$ cat src/rtl/layer_priority_mux.sv
// N-layer priority compositor with per-frame player collision reporting.
// Optional macro LAYER_MUX_HIT_THRESH_EN enables per-layer hit-count thresholding.
module layer_priority_mux #(
  parameter int unsigned        NUM_LAYERS    = 8,
  parameter int unsigned        COLOR_W       = 8,
  parameter logic [COLOR_W-1:0] MASK_VALUE    = 8'h62,
  parameter logic [COLOR_W-1:0] DEFAULT_COLOR = 8'h76,
  parameter int unsigned        PLAYER_LAYER  = 2,
  parameter int unsigned        HIT_THRESH    = 4
) (
  input  logic                              clk,
  input  logic                              reset,
  input  logic                              startOfFrame,
  input  logic [NUM_LAYERS*COLOR_W-1:0]     layer_colors,
  input  logic [NUM_LAYERS-1:0]             layer_en,
  output logic [COLOR_W-1:0]                RGB,
  output logic [$clog2(NUM_LAYERS+1)-1:0]   top_layer,
  output logic [NUM_LAYERS-1:0]             collisions,
  output logic                              collisions_valid
);

  localparam int unsigned TL_W = $clog2(NUM_LAYERS + 1);

  generate
    if (NUM_LAYERS < 2 || PLAYER_LAYER >= NUM_LAYERS || HIT_THRESH < 1) begin : g_bad_params
      $error("layer_priority_mux: illegal NUM_LAYERS/PLAYER_LAYER/HIT_THRESH combination");
    end
  endgenerate

  logic [NUM_LAYERS-1:0] opaque;
  logic [NUM_LAYERS-1:0] hit;
  logic [NUM_LAYERS-1:0] frame_hits;
  logic [COLOR_W-1:0]    win_color;
  logic [TL_W-1:0]       win_idx;

  always_comb begin
    opaque = '0;
    for (int unsigned i = 0; i < NUM_LAYERS; i++) begin
      opaque[i] = layer_en[i] && (layer_colors[i*COLOR_W +: COLOR_W] != MASK_VALUE);
    end
  end

  // Scan from lowest priority upward so the lowest-index opaque layer is written last.
  always_comb begin
    win_color = DEFAULT_COLOR;
    win_idx   = TL_W'(NUM_LAYERS);
    for (int unsigned i = NUM_LAYERS; i > 0; i--) begin
      if (opaque[i-1]) begin
        win_color = layer_colors[(i-1)*COLOR_W +: COLOR_W];
        win_idx   = TL_W'(i - 1);
      end
    end
  end

  always_comb begin
    hit = '0;
    for (int unsigned i = 0; i < NUM_LAYERS; i++) begin
      if (i != PLAYER_LAYER) begin
        hit[i] = opaque[PLAYER_LAYER] && opaque[i];
      end
    end
  end

  always_ff @(posedge clk) begin
    if (reset) begin
      RGB       <= '0;
      top_layer <= '0;
    end else begin
      RGB       <= win_color;
      top_layer <= win_idx;
    end
  end

`ifdef LAYER_MUX_HIT_THRESH_EN
  localparam int unsigned        CNT_W   = $clog2(HIT_THRESH + 1);
  localparam logic [CNT_W-1:0]   CNT_MAX = CNT_W'(HIT_THRESH);

  logic [NUM_LAYERS-1:0][CNT_W-1:0] cnt;

  // The startOfFrame pixel seeds the new frame's count rather than the old one.
  always_ff @(posedge clk) begin
    if (reset) begin
      cnt <= '0;
    end else begin
      for (int unsigned i = 0; i < NUM_LAYERS; i++) begin
        if (startOfFrame) begin
          cnt[i] <= CNT_W'(hit[i]);
        end else if (hit[i] && (cnt[i] != CNT_MAX)) begin
          cnt[i] <= cnt[i] + CNT_W'(1);
        end
      end
    end
  end

  always_comb begin
    frame_hits = '0;
    for (int unsigned i = 0; i < NUM_LAYERS; i++) begin
      frame_hits[i] = (cnt[i] == CNT_MAX);
    end
  end
`else
  logic [NUM_LAYERS-1:0] acc;

  always_ff @(posedge clk) begin
    if (reset) begin
      acc <= '0;
    end else if (startOfFrame) begin
      acc <= hit;
    end else begin
      acc <= acc | hit;
    end
  end

  assign frame_hits = acc;
`endif

  always_ff @(posedge clk) begin
    if (reset) begin
      collisions       <= '0;
      collisions_valid <= 1'b0;
    end else begin
      collisions_valid <= startOfFrame;
      if (startOfFrame) begin
        collisions <= frame_hits;
      end
    end
  end

endmodule

$ cat config.mk
export PLATFORM = ihp-sg13g2
export DESIGN_NAME = layer_priority_mux
export DESIGN_NICKNAME = d
export VERILOG_FILES = /design/src/rtl/layer_priority_mux.sv
export SDC_FILE = /design/constraint.sdc
export NUM_CORES = 1
export LEC_CHECK = 0
export ABC_CLOCK_PERIOD_IN_PS = 1450
export BUFFER_PORTS_ARGS = -buffer_cell sg13g2_buf_2
export CAP_MARGIN = 20
export CORE_UTILIZATION = 49
export CTS_CLUSTER_DIAMETER = 100
export DETAILED_ROUTE_END_ITERATION = 10
export GPL_TIMING_DRIVEN = 0
export PLACE_DENSITY = 0.82
export SLEW_MARGIN = 10
export SYNTH_ARGS = -nofsm -noshare
export SYNTH_HDL_FRONTEND = slang
export SYNTH_SLANG_ARGS = --single-unit
$ cat constraint.sdc
create_clock -name clk -period 1.45 [get_ports clk]
set_clock_uncertainty 0.05 [all_clocks]
set_input_delay 0.0725 -clock clk [delete_from_list [all_inputs] [get_ports clk]]
set_output_delay 0.0725 -clock clk [all_outputs]
set_load 0.03 [all_outputs]
==> impl_metrics.xml, run 1 <==
<?xml version="1.0" encoding="UTF-8"?>
<metrics>
  <group name="status">
    <metric name="outcome" unit="">complete, no violations</metric>
  </group>
  <group name="yosys">
    <metric name="synth-seq-cells" unit="">27</metric>
    <metric name="main_combinational_cell_family_by_area_after_synthesis" unit="">simple AND/OR/NAND/NOR gates</metric>
    <metric name="synth.lib_cells_used.distinct" unit="">33</metric>
    <metric name="synth_xor_xnor_area_share" unit="">0</metric>
    <metric name="synthesized_area_fraction_occupied_by_ao_oa_aoi_and_oai_cells" unit="">0.197</metric>
    <metric name="yosys_warnings" unit="">1</metric>
    <metric name="synth_area" unit="um2">3390</metric>
    <metric name="average_cell_area_after_synthesis" unit="um2">13.5</metric>
    <metric name="synth_top_area_frac" unit="">0.391</metric>
    <metric name="synth.area.mux_share" unit="">0</metric>
    <metric name="synth_seq_area_share" unit="">0.391</metric>
    <metric name="post_synth_and_or_nand_nor_area_fraction" unit="">0.345</metric>
    <metric name="synth_top_cells_by_area" unit="">dfrbpq_1 (39%), nand2_1 (6.2%), a21oi_1 (5.4%)</metric>
    <metric name="synth_area_leader_cell" unit="">dfrbpq_1</metric>
    <metric name="synthesis.instances" unit="">250</metric>
  </group>
  <group name="die">
    <metric name="die_area" unit="um2">14000</metric>
    <metric name="fp.coreArea" unit="um2">6550</metric>
    <metric name="top_level_ports" unit="">96</metric>
    <metric name="die_w" unit="um">118</metric>
    <metric name="tap-cell-count" unit="">0</metric>
    <metric name="die-height" unit="um">118</metric>
    <metric name="initial_utilization" unit="">0.517</metric>
    <metric name="placement_rows" unit="">21</metric>
  </group>
  <group name="power">
    <metric name="pwr-share-seq" unit="">0.641</metric>
    <metric name="clockPowerShare" unit="">0.173</metric>
    <metric name="comb_power_share" unit="">0.186</metric>
    <metric name="netSwitchingFraction" unit="">0.205</metric>
    <metric name="cellLeakagePower" unit="nW">144</metric>
    <metric name="power.net_switching" unit="mW">0.337</metric>
    <metric name="totalPowerFinal" unit="mW">1.64</metric>
    <metric name="ir_worst_vdd" unit="mV">2.44</metric>
    <metric name="power.internal" unit="mW">1.31</metric>
    <metric name="power_density" unit="nW/um2">359</metric>
  </group>
  <group name="final_layout">
    <metric name="drive_above_1_share" unit="">0.282</metric>
    <metric name="num_antenna_cells" unit="">0</metric>
    <metric name="layout.cells.most_common" unit="">buf_2</metric>
    <metric name="final_design_area_no_fill" unit="um2">4580</metric>
    <metric name="most_frequent_cells_in_the_layout" unit="">buf_2 (95), nand2_1 (29), dfrbpq_1 (27), tiehi (27), nor2_1 (22)</metric>
    <metric name="final_net_count" unit="">463</metric>
    <metric name="area_delta_synth_final" unit="%">35.4</metric>
  </group>
  <group name="timing">
    <metric name="slew_headroom" unit="">0.916</metric>
    <metric name="setup_violations" unit="">0</metric>
    <metric name="final-max-slew-violation-count" unit="">0</metric>
    <metric name="tightestPinTransition" unit="ns">0.209</metric>
    <metric name="fin_tns_setup" unit="ns">0</metric>
    <metric name="fanout_violations" unit="">0</metric>
    <metric name="clock.fmax" unit="MHz">758</metric>
    <metric name="grt_setup_unrepaired" unit="">no</metric>
    <metric name="fin_crit" unit="ns">1.32</metric>
    <metric name="timing.final.hold_violations" unit="">0</metric>
    <metric name="final_period_util" unit="">0.910</metric>
    <metric name="holdWs" unit="ns">0.0216</metric>
  </group>
  <group name="cts">
    <metric name="ctsRootBufferMaster" unit="">buf_4</metric>
    <metric name="clk-insertion-delay-late" unit="ns">0.20</metric>
    <metric name="cts_resized" unit="">0</metric>
    <metric name="cts_sinks" unit="">27</metric>
    <metric name="cts_hold_buf" unit="">0</metric>
    <metric name="postCtsSetupRepairBufs" unit="">0</metric>
    <metric name="clk_path_buf_depth" unit="">2</metric>
    <metric name="cts_clk_pin_slew_worst_paths" unit="ns">0.05</metric>
    <metric name="htree_num_levels" unit="">2</metric>
    <metric name="clock_tree_from_tritoncts" unit="">done</metric>
    <metric name="cts_inserted_buffers" unit="">5</metric>
  </group>
  <group name="global_route">
    <metric name="track_usage" unit="">0.0890</metric>
    <metric name="grt_pass1_wl" unit="mm">13.8</metric>
    <metric name="grt-ovfl-total" unit="">0</metric>
    <metric name="grt_antenna_before_repair" unit="">0</metric>
    <metric name="grt_max_degree" unit="">9</metric>
    <metric name="first_global_vias" unit="">2243</metric>
  </group>
  <group name="routing">
    <metric name="route.detailed.wl_per_inst" unit="um">23.9</metric>
    <metric name="via_count" unit="">2166</metric>
    <metric name="wl_metal2" unit="mm">4.60</metric>
    <metric name="detail_route.wirelength" unit="mm">9.25</metric>
    <metric name="drtPass1Iterations" unit="">4</metric>
    <metric name="metal4WireLength" unit="um">319</metric>
    <metric name="ant_nets" unit="">0</metric>
    <metric name="detail_route.vias_per_cell" unit="">5.60</metric>
    <metric name="metal3_length" unit="mm">4.32</metric>
    <metric name="drc" unit="">0</metric>
    <metric name="dr.first_iter.drc_count" unit="">164</metric>
  </group>
  <group name="setup_path">
    <metric name="crit_path_max_incr_delay" unit="ns">0.22</metric>
    <metric name="setup.worst_path.class" unit="">input port to flip-flop</metric>
    <metric name="critPathMostFrequentCell" unit="">buf_1</metric>
    <metric name="critical_path.max_fanout" unit="">8</metric>
    <metric name="critical_path_arrival" unit="ns">1.35</metric>
    <metric name="cp_data_required_time" unit="ns">1.48</metric>
    <metric name="worst_setup_path_end_kind" unit="">flip-flop</metric>
    <metric name="cp-start-kind" unit="">input port</metric>
    <metric name="timing.critical_path.slowest_stage_cell" unit="">nor4_1</metric>
    <metric name="path_cells" unit="">buf_2 -&gt; nor4_1 -&gt; nand4_1 -&gt; nand2_1 -&gt; buf_1 -&gt; buf_1 -&gt; a221oi_1 -&gt; nor3_1 -&gt; a21o_1</metric>
    <metric name="r2r.worst_path.cells" unit="">2</metric>
  </group>
  <group name="job">
    <metric name="maxCapViolations" unit="">0</metric>
  </group>
  <group name="place">
    <metric name="hpwl" unit="mm">8.00</metric>
    <metric name="place_congestion" unit="">0.575</metric>
    <metric name="port_buffers" unit="">94</metric>
    <metric name="placed_cell_area" unit="um2">4490</metric>
  </group>
  <group name="worst_hold_path">
    <metric name="worstHoldPathType" unit="">input port to flip-flop</metric>
    <metric name="min_path_cells" unit="">3</metric>
  </group>
</metrics>
kinds of logic after synthesis:
family / count (synthesis)
other: 2
AND/OR/NAND/NOR: 129
buffers and inverters: 30
flip-flops: 27
AO/OA/AOI/OAI: 62
power by group through the flow:
| stage | sequential (mW) | combinational (mW) | clock, mW |
|---|---|---|---|
| after CTS | 1.05 | 0.300 | 0.298 |
| after detailed placement | 1.07 | 0.298 | 0 |
| after global routing | 1.05 | 0.332 | 0.325 |
| final | 1.05 | 0.306 | 0.285 |
| after floorplan | 1.09 | 0.126 | 0 |
| after global placement | 1.07 | 0.289 | 0 |
metal layers:
metal / up-vias / part of all wire / track usage
Metal5: - / 0 / 0
Metal4: 0 / 0.035 / 0
Metal3: 49 / 0.47 / 0.147
Metal2: 963 / 0.50 / 0.217
Metal1: 1154 / - / -
path summary, 6_finish.rpt:
| kind | from | end | slack, ns |
|---|---|---|---|
| worst min register to register | collisions[7] | collisions[7] | 0.25 |
| worst max-delay path | layer_colors[20] | RGB[2] | 0.13 |
| worst min-delay path | layer_colors[0] | RGB[0] | 0.02 |
| worst max register to register | acc[7] | acc[7] | 0.92 |
Yosys cell counts:
master and instances:
nor3_1 9, a221oi_1 12, tielo 1, nand3b_1 3, and2_1 13, nor2_1 22
and4_1 2, a22oi_1 9, nand2b_1 5, o21ai_1 15, or2_1 5, dfrbpq_1 27
buf_8 1, buf_2 1, nand2_1 29, a21o_1 5, nor2b_2 1, nand3_1 16
a21oi_1 20, inv_2 1, inv_1 16, buf_1 10, nor4_2 2, and3_1 1
tiehi 1, or4_1 2, nor4_1 5, buf_4 1, a21oi_2 1, nor2b_1 7
nand4_1 4, nor2_2 2, or3_1 1
registers in the layout, indices dropped and copies added (netlist names):
signal and flops:
collisions 7, collisions_valid 1, top_layer 4, acc 7
RGB 8
cell type report:
cell class,count,area (um2)
fill,357,1970
timing repair buffer,105,933
inverter,17,94.3
buffer,13,120
clock inverter,1,5.44
sequential,27,1320
tie,28,203
multi-input combinational,191,1830
clock buffer,5,72.6
stage by stage:
stage | util | setup WS, ns | std cells
after global routing | 0.700 | 0.0512 | 387
final | 0.700 | 0.130 | 387
after global placement | 0.676 | -0.00532 | 370
after floorplan | - | 0.304 | 276
after CTS | 0.697 | 0.0619 | 385
after detailed placement | 0.685 | -0.144 | 379
worst max-delay path: cells and delay by family:
kind            cells  cell delay [ns]
compound gates      2             0.26
buf+inv             3             0.37
simple gates        4             0.65
No activity file was read; power rests on OpenSTA's default activity.
==> run 2, diff against run 1 <==
--- a/config.mk
+++ b/config.mk
@@ -8,11 +8,13 @@
 export ABC_CLOCK_PERIOD_IN_PS = 1450
 export BUFFER_PORTS_ARGS = -buffer_cell sg13g2_buf_2
 export CAP_MARGIN = 20
-export CORE_UTILIZATION = 49
+export CELL_PAD_IN_SITES_DETAIL_PLACEMENT = 0
+export CELL_PAD_IN_SITES_GLOBAL_PLACEMENT = 2
+export CORE_UTILIZATION = 28
 export CTS_CLUSTER_DIAMETER = 100
 export DETAILED_ROUTE_END_ITERATION = 10
 export GPL_TIMING_DRIVEN = 0
-export PLACE_DENSITY = 0.82
+export PLACE_DENSITY_LB_ADDON = 0.1
 export SLEW_MARGIN = 10
 export SYNTH_ARGS = -nofsm -noshare
 export SYNTH_HDL_FRONTEND = slang
==> run 2 against run 1 <==
  * First-iteration DRC count down 52%
  * Fmax down 0.57%
  * Hold slack worse by 0.0087 ns
  * Core utilization down 30 points
  * Clock-buffer cell count unchanged
  * Sequential power about the same
  * Combinational power up 2%
  * Clock power up 6%
  * Sequential share of layout area about the same
  * Wire length up 14%
  * Register-to-register slack about the same
  * Die area up 51%
==> impl_metrics.xml, run 2 (synthesis gave the netlist of run 1 again) <==
<?xml version="1.0" encoding="UTF-8"?>
<metrics>
  <group name="setup_path">
    <metric name="critical_path.max_fanout" unit="">8</metric>
    <metric name="critPathBufInv" unit="">2</metric>
    <metric name="setup.worst_path.class" unit="">input port to flip-flop</metric>
    <metric name="cp_data_required_time" unit="ns">1.45</metric>
    <metric name="cpLargestDelayFamily" unit="">simple AND/OR/NAND/NOR gates</metric>
    <metric name="worst_setup_path_end_kind" unit="">flip-flop</metric>
    <metric name="critPathMostFrequentCell" unit="">and2_1</metric>
    <metric name="cp-start-kind" unit="">input port</metric>
    <metric name="critical_path_arrival" unit="ns">1.33</metric>
    <metric name="crit_path_max_incr_delay" unit="ns">0.20</metric>
    <metric name="path_cells" unit="">buf_2 -&gt; nor4_1 -&gt; nand4_1 -&gt; and2_1 -&gt; buf_4 -&gt; nor2_2 -&gt; and2_1 -&gt; nand3_1 -&gt; a221oi_1</metric>
    <metric name="timing.critical_path.slowest_stage_cell" unit="">nor4_1</metric>
  </group>
  <group name="die">
    <metric name="die_area" unit="um2">21000</metric>
    <metric name="fp.coreArea" unit="um2">11600</metric>
    <metric name="top_level_ports" unit="">96</metric>
    <metric name="die-height" unit="um">145</metric>
    <metric name="initial_utilization" unit="">0.292</metric>
    <metric name="tap-cell-count" unit="">0</metric>
    <metric name="placement_rows" unit="">28</metric>
    <metric name="die_w" unit="um">145</metric>
  </group>
  <group name="timing">
    <metric name="fanout_violations" unit="">0</metric>
    <metric name="tightestPinTransition" unit="ns">0.213</metric>
    <metric name="timing.final.ws_setup" unit="ns">0.123</metric>
    <metric name="slew_headroom" unit="">0.915</metric>
    <metric name="timing.final.hold_violations" unit="">0</metric>
    <metric name="clock.fmax" unit="MHz">753</metric>
    <metric name="fin_crit" unit="ns">1.33</metric>
    <metric name="grt_setup_unrepaired" unit="">no</metric>
    <metric name="fin_tns_setup" unit="ns">0</metric>
    <metric name="final_period_util" unit="">0.915</metric>
    <metric name="setup_violations" unit="">0</metric>
    <metric name="final-max-slew-violation-count" unit="">0</metric>
  </group>
  <group name="final_layout">
    <metric name="instances_no_fill" unit="">386</metric>
    <metric name="final_net_count" unit="">462</metric>
    <metric name="area_taken_by_multi_input_logic_gates" unit="um2">1830</metric>
    <metric name="final_design_area_no_fill" unit="um2">4580</metric>
    <metric name="area_delta_synth_final" unit="%">35.2</metric>
    <metric name="num_antenna_cells" unit="">0</metric>
    <metric name="final_core_utilization" unit="">0.395</metric>
    <metric name="layout_top_registers" unit="">RGB (8), acc (7), collisions (7)</metric>
    <metric name="largest_reg_flops" unit="">8</metric>
    <metric name="area.sequential" unit="um2">1320</metric>
    <metric name="most_frequent_cells_in_the_layout" unit="">buf_2 (95), nand2_1 (29), dfrbpq_1 (27), tiehi (27), nor2_1 (22)</metric>
    <metric name="drive_above_1_share" unit="">0.282</metric>
    <metric name="layout.cells.most_common" unit="">buf_2</metric>
    <metric name="largest-register" unit="">RGB</metric>
    <metric name="fill_cell_total_of_the_finished_layout" unit="">808</metric>
  </group>
  <group name="cts">
    <metric name="cts_inserted_buffers" unit="">5</metric>
    <metric name="ctsRootBufferMaster" unit="">buf_4</metric>
    <metric name="cts_resized" unit="">0</metric>
    <metric name="clk_path_buf_depth" unit="">2</metric>
    <metric name="clk-insertion-delay-late" unit="ns">0.20</metric>
    <metric name="cts_clk_pin_slew_worst_paths" unit="ns">0.05</metric>
    <metric name="cts_sinks" unit="">27</metric>
    <metric name="clock_tree_from_tritoncts" unit="">done</metric>
    <metric name="htree_num_levels" unit="">2</metric>
  </group>
  <group name="routing">
    <metric name="dr.first_iter.drc_count" unit="">78</metric>
    <metric name="ant_nets" unit="">0</metric>
    <metric name="route.detailed.wl_per_inst" unit="um">27.2</metric>
    <metric name="drtPass1Iterations" unit="">4</metric>
    <metric name="via_count" unit="">2108</metric>
    <metric name="drc" unit="">0</metric>
    <metric name="detail_route.vias_per_cell" unit="">5.46</metric>
    <metric name="detail_route.wirelength" unit="mm">10.5</metric>
  </group>
  <group name="worst_hold_path">
    <metric name="worstHoldPathType" unit="">input port to flip-flop</metric>
  </group>
  <group name="job">
    <metric name="maxCapViolations" unit="">0</metric>
  </group>
  <group name="global_route">
    <metric name="grt_max_degree" unit="">9</metric>
    <metric name="grt-ovfl-total" unit="">0</metric>
    <metric name="track_usage" unit="">0.0675</metric>
    <metric name="grt_antenna_before_repair" unit="">0</metric>
    <metric name="first_global_vias" unit="">2356</metric>
    <metric name="grt_pass1_wl" unit="mm">15.6</metric>
  </group>
  <group name="place">
    <metric name="placed_cell_area" unit="um2">4490</metric>
    <metric name="hpwl" unit="mm">9.09</metric>
    <metric name="place_congestion" unit="">0.556</metric>
    <metric name="port_buffers" unit="">94</metric>
    <metric name="numPlacedInstances" unit="">379</metric>
    <metric name="dp_worst_setup_slack" unit="ns">-0.232</metric>
  </group>
  <group name="power">
    <metric name="ir_worst_vdd" unit="mV">3.32</metric>
    <metric name="power_density" unit="nW/um2">364</metric>
    <metric name="cellLeakagePower" unit="nW">446</metric>
  </group>
  <group name="status">
    <metric name="outcome" unit="">complete, no violations</metric>
  </group>
</metrics>
-- run 2: changes by cell type in the layout (fill, tap and decap cells not counted), sizes merged --
| cell | delta |
|---|---|
| buf | -1 |
-- run 2: final timing paths --
path                    start       endpoint  slack (ns)  cells past startpoint
max          layer_colors[20]         RGB[0]        0.12                      9
min           layer_colors[7]         RGB[7]        0.01                      3
max reg2reg     collisions[7]  collisions[7]        0.92                      2
min reg2reg            acc[4]  collisions[4]        0.25                      2
-- run 2: stage by stage --
stage | total power [mW] | hold slack, ns
after floorplan | 1.22 | 0.128
after global placement | 1.37 | 0.231
after detailed placement | 1.38 | 0.218
after CTS | 1.68 | 0.00224
after global routing | 1.75 | 0.0166
final | 1.67 | 0.0129
-- run 2: final cells by class --
class,instances,share of cell area
buffer,13,0.0262
clock buffer,5,0.0159
clock inverter,1,0.00119
inverter,17,0.0206
multi-input combinational,191,0.401
sequential,27,0.289
tie,28,0.0444
timing repair buffer,104,0.202
-- run 2: layer usage --
metal	global-route usage	vias to the layer above	share of wire	routed length, um
Metal5	0	-	0	0
Metal1	-	1148	-	-
Metal3	0.123	27	0.50	5220
Metal4	0	0	0.010	106
Metal2	0.150	933	0.49	5180
-- run 2: worst register-to-register path: stages (launching register included) --
cell and delay [ns]:
dfrbpq_1 0.21, nand2_1 0.05, a21oi_1 0.09
-- run 2: repair_timing --
action                                 4_1_cts  5_1_grt
setup buffers                                1        0
hold buffers                                 0        0
endpoints found under the hold margin        0        0
setup endpoints to repair                    1        0
-- run 2: power breakdown --
group | switching (mW) | internal [mW]
combinational | 0.179 | 0.131
sequential | 0.00761 | 1.04
clock | 0.172 | 0.130
==> run 3, diff against run 2 <==
--- a/config.mk
+++ b/config.mk
@@ -5,7 +5,7 @@
 export SDC_FILE = /design/constraint.sdc
 export NUM_CORES = 1
 export LEC_CHECK = 0
-export ABC_CLOCK_PERIOD_IN_PS = 1450
+export ABC_CLOCK_PERIOD_IN_PS = 1300
 export BUFFER_PORTS_ARGS = -buffer_cell sg13g2_buf_2
 export CAP_MARGIN = 20
 export CELL_PAD_IN_SITES_DETAIL_PLACEMENT = 0
@@ -15,7 +15,9 @@
 export DETAILED_ROUTE_END_ITERATION = 10
 export GPL_TIMING_DRIVEN = 0
 export PLACE_DENSITY_LB_ADDON = 0.1
+export SETUP_SLACK_MARGIN = 0.5
 export SLEW_MARGIN = 10
 export SYNTH_ARGS = -nofsm -noshare
 export SYNTH_HDL_FRONTEND = slang
 export SYNTH_SLANG_ARGS = --single-unit
+export TNS_END_PERCENT = 20
==> constraint.sdc (replaced) <==
create_clock -name clk -period 1.3 [get_ports clk]
set_clock_uncertainty 0.05 [all_clocks]
set_input_delay 0.065 -clock clk [delete_from_list [all_inputs] [get_ports clk]]
set_output_delay 0.065 -clock clk [all_outputs]
set_load 0.03 [all_outputs]
==> run 3 against run 2 <==
  * Clock-buffer cell count stayed put
  * Final cell count is 3.1% higher
  * Power is 14% higher
  * Clock power is 12% higher
  * Critical path depth is 2 higher
  * Sequential share of layout area is 1.7 points lower
  * Cell area is 6.3% higher
  * Combinational power is 22% higher
  * Non-clock buffer count is 12 higher
  * Largest power group unchanged
==> impl_metrics.xml, run 3 (synthesis gave the netlist of run 1 again) <==
<?xml version="1.0" encoding="UTF-8"?>
<metrics>
  <group name="die">
    <metric name="top_level_ports" unit="">96</metric>
    <metric name="die_area" unit="um2">21000</metric>
    <metric name="tap-cell-count" unit="">0</metric>
    <metric name="die-height" unit="um">145</metric>
    <metric name="fp.coreArea" unit="um2">11600</metric>
    <metric name="die_w" unit="um">145</metric>
    <metric name="initial_utilization" unit="">0.292</metric>
    <metric name="placement_rows" unit="">28</metric>
  </group>
  <group name="cts">
    <metric name="clock_tree_from_tritoncts" unit="">done</metric>
    <metric name="clk_path_buf_depth" unit="">2</metric>
    <metric name="cts_clk_pin_slew_worst_paths" unit="ns">0.05</metric>
    <metric name="cts_inserted_buffers" unit="">5</metric>
    <metric name="ctsRootBufferMaster" unit="">buf_4</metric>
    <metric name="clk-insertion-delay-late" unit="ns">0.21</metric>
    <metric name="htree_num_levels" unit="">2</metric>
    <metric name="cts_sinks" unit="">27</metric>
    <metric name="cts_hold_buf" unit="">0</metric>
  </group>
  <group name="timing">
    <metric name="final-max-slew-violation-count" unit="">0</metric>
    <metric name="fin_crit" unit="ns">1.19</metric>
    <metric name="slew_headroom" unit="">0.914</metric>
    <metric name="fin_tns_setup" unit="ns">0</metric>
    <metric name="grt_setup_unrepaired" unit="">yes</metric>
    <metric name="clock.fmax" unit="MHz">843</metric>
    <metric name="tightestPinTransition" unit="ns">0.215</metric>
    <metric name="fanout_violations" unit="">0</metric>
    <metric name="final_period_util" unit="">0.912</metric>
    <metric name="holdWs" unit="ns">0.0218</metric>
    <metric name="timing.final.hold_violations" unit="">0</metric>
    <metric name="setup_violations" unit="">0</metric>
  </group>
  <group name="power">
    <metric name="clockPowerShare" unit="">0.178</metric>
    <metric name="power.net_switching" unit="mW">0.405</metric>
    <metric name="cellLeakagePower" unit="nW">430</metric>
    <metric name="ir_worst_vdd" unit="mV">4.27</metric>
    <metric name="pwr-share-seq" unit="">0.621</metric>
    <metric name="power.internal" unit="mW">1.48</metric>
    <metric name="netSwitchingFraction" unit="">0.214</metric>
    <metric name="comb_power_share" unit="">0.201</metric>
    <metric name="power_density" unit="nW/um2">389</metric>
    <metric name="totalPowerFinal" unit="mW">1.89</metric>
  </group>
  <group name="global_route">
    <metric name="grt_max_degree" unit="">9</metric>
    <metric name="grt_antenna_before_repair" unit="">0</metric>
    <metric name="grt-ovfl-total" unit="">0</metric>
    <metric name="first_global_vias" unit="">2391</metric>
    <metric name="track_usage" unit="">0.0693</metric>
    <metric name="grt_pass1_wl" unit="mm">16.0</metric>
  </group>
  <group name="final_layout">
    <metric name="final_core_utilization" unit="">0.420</metric>
    <metric name="most_frequent_cells_in_the_layout" unit="">buf_2 (98), nand2_1 (28), dfrbpq_1 (27), tiehi (27)</metric>
    <metric name="layout_top_registers" unit="">RGB (8), acc (7), collisions (7)</metric>
    <metric name="area.sequential" unit="um2">1320</metric>
    <metric name="drive_above_1_share" unit="">0.319</metric>
    <metric name="largest_reg_flops" unit="">8</metric>
    <metric name="area_taken_by_multi_input_logic_gates" unit="um2">1880</metric>
    <metric name="largest-register" unit="">RGB</metric>
    <metric name="final_net_count" unit="">474</metric>
    <metric name="num_antenna_cells" unit="">0</metric>
    <metric name="area_delta_synth_final" unit="%">43.7</metric>
    <metric name="layout.cells.most_common" unit="">buf_2</metric>
    <metric name="fill_cell_total_of_the_finished_layout" unit="">805</metric>
  </group>
  <group name="setup_path">
    <metric name="critical_path.max_fanout" unit="">8</metric>
    <metric name="cp-start-kind" unit="">input port</metric>
    <metric name="worst_setup_path_end_kind" unit="">flip-flop</metric>
    <metric name="setup.worst_path.class" unit="">input port to flip-flop</metric>
    <metric name="critical_path_arrival" unit="ns">1.22</metric>
    <metric name="cp_data_required_time" unit="ns">1.33</metric>
  </group>
  <group name="routing">
    <metric name="drc" unit="">0</metric>
    <metric name="via_count" unit="">2097</metric>
    <metric name="detail_route.wirelength" unit="mm">10.8</metric>
    <metric name="route.detailed.wl_per_inst" unit="um">27.2</metric>
    <metric name="ant_nets" unit="">0</metric>
    <metric name="detail_route.vias_per_cell" unit="">5.27</metric>
    <metric name="dr.first_iter.drc_count" unit="">92</metric>
    <metric name="drtPass1Iterations" unit="">4</metric>
  </group>
  <group name="place">
    <metric name="place_congestion" unit="">0.550</metric>
    <metric name="port_buffers" unit="">94</metric>
    <metric name="hpwl" unit="mm">9.15</metric>
  </group>
  <group name="job">
    <metric name="maxCapViolations" unit="">0</metric>
  </group>
  <group name="status">
    <metric name="outcome" unit="">complete, no violations</metric>
  </group>
  <group name="worst_hold_path">
    <metric name="worstHoldPathType" unit="">input port to flip-flop</metric>
  </group>
</metrics>
-- run 3: cell count changes in the layout (fill, tap and decap cells not counted), moves of 3 or more --
cell and delta:
and2_2 +3, and2_1 -3, buf_8 +4, buf_2 +3
-- run 3: worst max-delay path, stage by stage --
cell and delay (ns):
buf_16 0.06, nor4_2 0.16, nand4_1 0.15, buf_1 0.11, buf_1 0.07, nand2_1 0.05
buf_1 0.13, buf_8 0.11, a221oi_1 0.08, nor3_2 0.11, a21o_1 0.13
-- run 3: timing repair --
item	in CTS	in global routing
endpoints found under the setup margin	21	24
cloned	0	0
resized for setup	22	4
setup buffers	12	1
pin swaps	15	8
-- run 3: final cells by class --
type                            instances  area share
Sequential cell                        27       0.272
Clock buffer                            5      0.0149
Tie cell                               28      0.0418
Inverter                               17      0.0194
Buffer                                 13      0.0291
Multi-Input combinational cell        191       0.386
Timing Repair Buffer                  116       0.235
Clock inverter                          1     0.00112
-- run 3: routing by layer --
layer	global-route usage	routed length (um)
Metal2	0.163	5500
Metal5	0	0
Metal3	0.119	5200
Metal4	0	113
-- run 3: through the flow --
step,cell area (um2),setup slack (ns),cells
final,4860,0.114,398
after floorplan,3590,0.162,276
after global placement,4450,-0.158,370
after CTS,4830,0.141,397
after detailed placement,4510,-0.366,379
after global routing,4860,0.0292,398
-- run 3: worst paths after layout --
path / start / end / slack [ns] / cells past startpoint
hold / removal: layer_colors[7] / RGB[7] / 0.02 / 3
setup reg to reg: collisions[7] / collisions[7] / 0.77 / 2
setup / recovery: layer_colors[19] / RGB[2] / 0.11 / 11
hold reg to reg: acc[4] / collisions[4] / 0.26 / 2
-- run 3: power groups by stage --
stage / logic (mW) / clock network, mW / registers [mW]
2_1_floorplan: 0.143 / 0 / 1.22
3_3_place_gp: 0.339 / 0 / 1.19
3_5_place_dp: 0.346 / 0 / 1.19
4_1_cts: 0.375 / 0.361 / 1.17
5_1_grt: 0.418 / 0.384 / 1.17
6_report: 0.379 / 0.337 / 1.17
